--- src/rtl/pipe_pkg.sv ---
// Shared pipeline definitions: datapath widths and write-back source encodings.
package pipe_pkg;

    localparam int unsigned XLEN  = 32;
    localparam int unsigned NREG  = 32;
    localparam int unsigned AW    = $clog2(NREG);
    localparam int unsigned CNT_W = 64;

    typedef enum logic [1:0] {
        WD_SEL_ALU  = 2'b00,
        WD_SEL_DRAM = 2'b01,
        WD_SEL_PC4  = 2'b10,
        WD_SEL_EXT  = 2'b11
    } wd_sel_e;

endpackage

--- src/rtl/wb_mux.sv ---
// Combinational 4:1 write-back value select; shared with the EX/MEM forwarding path.
module wb_mux
    import pipe_pkg::*;
#(
    parameter int unsigned XLEN = pipe_pkg::XLEN
) (
    input  logic [1:0]      wd_sel,
    input  logic [XLEN-1:0] alu_c,
    input  logic [XLEN-1:0] dram_rd,
    input  logic [XLEN-1:0] pc,
    input  logic [XLEN-1:0] sext,
    output logic [XLEN-1:0] wd
);

    always_comb begin
        wd = '0;
        unique case (wd_sel_e'(wd_sel))
            WD_SEL_ALU:  wd = alu_c;
            WD_SEL_DRAM: wd = dram_rd;
            WD_SEL_PC4:  wd = pc + XLEN'(4);
            WD_SEL_EXT:  wd = sext;
            default:     wd = '0;
        endcase
    end

endmodule

--- src/rtl/wb_regfile.sv ---
// MEM/WB consumer: write-back select, register file with same-cycle bypass,
// registered retire trace and retired-instruction counter.
module wb_regfile
    import pipe_pkg::*;
#(
    parameter int unsigned XLEN  = pipe_pkg::XLEN,
    parameter int unsigned NREG  = pipe_pkg::NREG,
    parameter int unsigned AW    = pipe_pkg::AW,
    parameter int unsigned CNT_W = pipe_pkg::CNT_W
) (
    input  logic             clk,
    input  logic             rst_n,
    input  logic             wb_rf_we,
    input  logic [1:0]       wb_wd_sel,
    input  logic [AW-1:0]    wb_wR,
    input  logic [XLEN-1:0]  wb_sext,
    input  logic [XLEN-1:0]  wb_rD2,
    input  logic [XLEN-1:0]  wb_alu_c,
    input  logic [XLEN-1:0]  wb_dram_rd,
    input  logic [XLEN-1:0]  wb_pc,
    input  logic             wb_whi,
    input  logic [AW-1:0]    rR1,
    input  logic [AW-1:0]    rR2,
    output logic [XLEN-1:0]  rD1,
    output logic [XLEN-1:0]  rD2,
    output logic             dbg_have_inst,
    output logic [XLEN-1:0]  dbg_pc,
    output logic             dbg_ena,
    output logic [AW-1:0]    dbg_reg,
    output logic [XLEN-1:0]  dbg_wdata,
    output logic [CNT_W-1:0] retire_cnt
);

    logic [XLEN-1:0] regs [NREG];
    logic [XLEN-1:0] wd;
    logic            wr_nz;
    logic            byp_en;
    logic            rd2_unused;

    // rs2 travels with the instruction but plays no part in write-back.
    assign rd2_unused = ^wb_rD2;

    wb_mux #(.XLEN(XLEN)) u_wb_mux (
        .wd_sel  (wb_wd_sel),
        .alu_c   (wb_alu_c),
        .dram_rd (wb_dram_rd),
        .pc      (wb_pc),
        .sext    (wb_sext),
        .wd      (wd)
    );

    assign wr_nz  = wb_rf_we && (wb_wR != '0);
    assign byp_en = rst_n && wb_rf_we;

    always_ff @(posedge clk) begin
        if (!rst_n) begin
            for (int unsigned i = 0; i < NREG; i++) begin
                regs[i] <= '0;
            end
        end else if (wr_nz) begin
            regs[wb_wR] <= wd;
        end
    end

    // Bypass keyed on rst_n so a write presented during reset never leaks to ID.
    always_comb begin
        rD1 = '0;
        if (rR1 != '0) begin
            if (byp_en && (wb_wR == rR1)) rD1 = wd;
            else                          rD1 = regs[rR1];
        end
    end

    always_comb begin
        rD2 = '0;
        if (rR2 != '0) begin
            if (byp_en && (wb_wR == rR2)) rD2 = wd;
            else                          rD2 = regs[rR2];
        end
    end

    always_ff @(posedge clk) begin
        if (!rst_n) begin
            dbg_have_inst <= 1'b0;
            dbg_pc        <= '0;
            dbg_ena       <= 1'b0;
            dbg_reg       <= '0;
            dbg_wdata     <= '0;
            retire_cnt    <= '0;
        end else begin
            dbg_have_inst <= wb_whi;
            dbg_pc        <= wb_pc;
            dbg_ena       <= wb_whi && wr_nz;
            dbg_reg       <= wb_wR;
            dbg_wdata     <= wd;
            if (wb_whi) retire_cnt <= retire_cnt + CNT_W'(1);
        end
    end

endmodule

--- config.mk ---
export PLATFORM = ihp-sg13g2
export DESIGN_NAME = wb_regfile
export DESIGN_NICKNAME = d
export VERILOG_FILES = /design/src/rtl/pipe_pkg.sv /design/src/rtl/wb_mux.sv /design/src/rtl/wb_regfile.sv
export SDC_FILE = /design/constraint.sdc
export NUM_CORES = 2
export LEC_CHECK = 0
export BUFFER_PORTS_ARGS = -buffer_cell sg13g2_buf_2
export CAP_MARGIN = 20
export CORE_MARGIN = 22
export CORE_UTILIZATION = 50
export CTS_CLUSTER_DIAMETER = 30
export DETAILED_ROUTE_END_ITERATION = 8
export HOLD_SLACK_MARGIN = 0.15
export PLACE_DENSITY = 0.7
export REMOVE_ABC_BUFFERS = 1
export SYNTH_ARGS = -nofsm -noshare
export SYNTH_HDL_FRONTEND = slang
export SYNTH_SLANG_ARGS = --single-unit
--- constraint.sdc ---
create_clock -name clk -period 1.94 [get_ports clk]
set_input_delay 0.194 -clock clk [delete_from_list [all_inputs] [get_ports clk]]
set_output_delay 0.194 -clock clk [all_outputs]
set_load 0.03 [all_outputs]
==> results.json <==
{
  "syn_area_um2": 112700,
  "clockRootBuffer": "buf_16",
  "wl_per_cell_um": 40.79,
  "clk_pin_slew_ps": 20,
  "n_tap_cell": 0,
  "htreeDepth": 6,
  "violations": "max-fanout violations, negative setup slack",
  "fillers": 8949,
  "drc": 0,
  "reg_top3": "regs: 992 flops, retire_cnt: 64 flops",
  "setup_viol": 40,
  "die_w_um": 518.7,
  "postSynthAreaPerCell_um2": 19.17,
  "crit_arrival_ps": 1930,
  "synth.area.top_cells": "dfrbpq_1 49%, mux4_1 13%, nand3_1 9.2%",
  "regArea_um2": 55240,
  "cts_tree": "done",
  "crit_type": "in -> out",
  "cts_made_buffers": 424,
  "layout.nets": 8669,
  "grt_max_degree": 17,
  "hold_depth": 6,
  "clock_latency_ps": 440,
  "path_max_fanout": 4,
  "cp.required_ps": 1750,
  "core_um2": 224100,
  "synthCells": 5878,
  "vias_per_cell": 6.934,
  "antenna_found_initial": 3,
  "synthDistinctLibCells": 37,
  "max_cap_violations": 0,
  "track_usage_pct": 16.49,
  "status": "finished, violations left",
  "worstSetupStartpointType": "primary input",
  "path_depth": 12,
  "syn2layout_area_growth_pct": 41.16,
  "utilization_pct": 70.97,
  "drt-metal2-wl_um": 164300,
  "yosysTopAreaCell": "dfrbpq_1",
  "hold_violations": 0,
  "regMostFlops": "regs",
  "drive_above_1_share_pct": 19.64,
  "ys_seq_elements": 1127,
  "metal4_length_um": 37300,
  "multi_input_area_um2": 50050,
  "totalWireLength_um": 358300,
  "start_util_pct": 50.28,
  "gp_congestion": 0.5914,
  "grt_pass1_vias": 57960,
  "clock_skew_ps": 3.967,
  "fin_crit_ps": 2125,
  "critical-path-slowest-cell": "nand4_1",
  "dpl.hpwl_um": 262500,
  "drtAntennaViolNets": 0,
  "finalSetupTns_ps": -2371,
  "clk_path_buf_depth": 4,
  "drv_slew": 0,
  "hold-worst-slack_ps": 281.8,
  "period_share_pct": 109.5,
  "finalWorstSetupSlack_ps": -184.7,
  "num_rows": 125,
  "drt-pass1-iter-count": 7,
  "largest_reg_flops": 992,
  "placed_area_um2": 132500,
  "wl_metal3_um": 154600,
  "slew_headroom_pct": 77.78,
  "seq_area_frac_synth_pct": 49.01,
  "p_leak_nw": 5656,
  "irDropWorstVdd_v": 0.02006,
  "vias": 60900,
  "max_stage_delay_ps": 320,
  "drv_fanout": 1,
  "grt-ovfl-total": 0,
  "cts.sinks": 1127,
  "dieArea_um2": 269000,
  "fmax_mhz": 470.6,
  "yosys_warnings": 1,
  "power_density_nw_per_um2": 549.5,
  "port_buffers": 347,
  "drt_iter0_markers": 5865,
  "hp-class": "in -> reg",
  "cp_cell_sequence": "buf_16 > nand4_1 > buf_4 > buf_1 > nor3_2 > buf_8 > nand4_1 > xnor2_1 > a221oi_1 > buf_4 > o21ai_1 > buf_2",
  "synth_flop_cell": "dfrbpq_1",
  "io_pins": 380,
  "rsz0062_at_grt": "true",
  "tightest_slew_ps": 557.1,
  "grt_pass1_wl_um": 503000,
  "fin_area_um2": 159000,
  "path_delay_family": "buffers and inverters",
  "reg2regPathDepth": 7,
  "yosysTopAreaCellShare_pct": 49.01,
  "endpoint_kind": "primary output",
  "path_buf_inv": 6,
  "die_h_um": 518.7
}
[stage by stage]
step | setup WS [ps] | cells | power, mW
after floorplan | -978.3 | 6187 | 34.13
after detailed placement | -576.8 | 7949 | 37.10
after global placement | -325.2 | 7947 | 37.05
after global routing | -292.6 | 8783 | 88.64
after CTS | -159.1 | 8755 | 86.89
final | -184.7 | 8784 | 87.39
[path summary, 6_finish.rpt]
kind	startpoint	to	slack (ps)
worst max register to register	retire_cnt[1]	retire_cnt[53]	160
worst min register to register	regs[22][17]	regs[22][17]	300
worst max-delay path	wb_pc[2]	rD1[23]	-180
worst min-delay path	wb_sext[8]	dbg_wdata[8]	280
[metal layers]
| metal | share of wire, % | global-route usage, % | vias to the layer above |
|---|---|---|---|
| Metal3 | 43 | 25.83 | 4051 |
| Metal4 | 10 | 2.795 | 153 |
| Metal2 | 46 | 38.51 | 29120 |
| Metal1 | - | - | 27580 |
| Metal5 | 0.59 | 0.2477 | - |
[report_power, final]
part / switching (mW) / internal [mW]
registers: 0.108 / 31.8
logic: 2.94 / 2.45
clock network: 12.7 / 37.4
[cells in the mapped netlist, types with 23 or more instances]
cell and count:
o21ai_1 1071, and2_1 71, buf_8 24, nand3_1 1141
buf_1 414, dfrbpq_1 1127, buf_4 61, nand2b_1 23
nand4_1 99, mux4_1 391, nor2_1 159, xor2_1 37
xnor2_1 50, a221oi_1 71, nand2_1 197, a21oi_1 44
nor3_1 31, buf_2 316, a22oi_1 171, inv_1 30
nor2b_1 45, mux2_1 235
[worst register-to-register path, stage delays in order (launching register included)]
cell and delay, ps:
dfrbpq_1 220, nand4_1 240, nor4_1 210, buf_1 240, nand2_1 250, nor4_1 270, xnor2_1 160, nor2_1 60
[placed cells by master, fill, tap and decap left out, drive strengths merged]
cell type    count
xnor2           50
antennanp        1
and4            10
a22oi          171
or2              3
nand4           99
o21ai         1071
and2            71
mux2           235
a221oi          71
or4              8
a21oi           44
nor3            32
nor2           159
and3             4
or3             13
dlygate4sd3     57
nand3b           3
mux4           391
xor2            37
a21o             6
nor4            17
tiehi         1127
nor2b           45
nand3         1141
nand2          198
nand2b          23
dfrbpq        1127
inv            230
buf           2340
[what timing repair did]
| item | CTS | global route |
|---|---|---|
| setup buffers | 42 | 37 |
| resized for setup | 82 | 116 |
| endpoints found under the hold margin | 64 | 0 |
| pin swaps | 60 | 88 |
| setup endpoints to repair | 87 | 92 |
| hold buffers | 57 | 0 |
[cells by family after synthesis]
| kind of cell | count (synthesis) | synth area share (%) |
|---|---|---|
| flops | 1127 | 49.01 |
| buf+inv | 848 | 6.736 |
| other cells | 1 | 0.006442 |
| mux | 626 | 17.01 |
| compound gates | 1363 | 11.61 |
| simple gates | 1826 | 14.51 |
| xor+xnor | 87 | 1.121 |
[area by class of cell]
type | instances | share of cell area [%]
Inverter | 31 | 0.1095
Clock inverter | 199 | 0.8488
Sequential cell | 1127 | 34.74
Tie cell | 1127 | 5.143
Clock buffer | 522 | 14.14
Timing Repair Buffer | 1875 | 13.55
Antenna cell | 1 | 0.003423
Multi-Input combinational cell | 3902 | 31.47
Note: power is estimated with default switching activity, not from simulation.
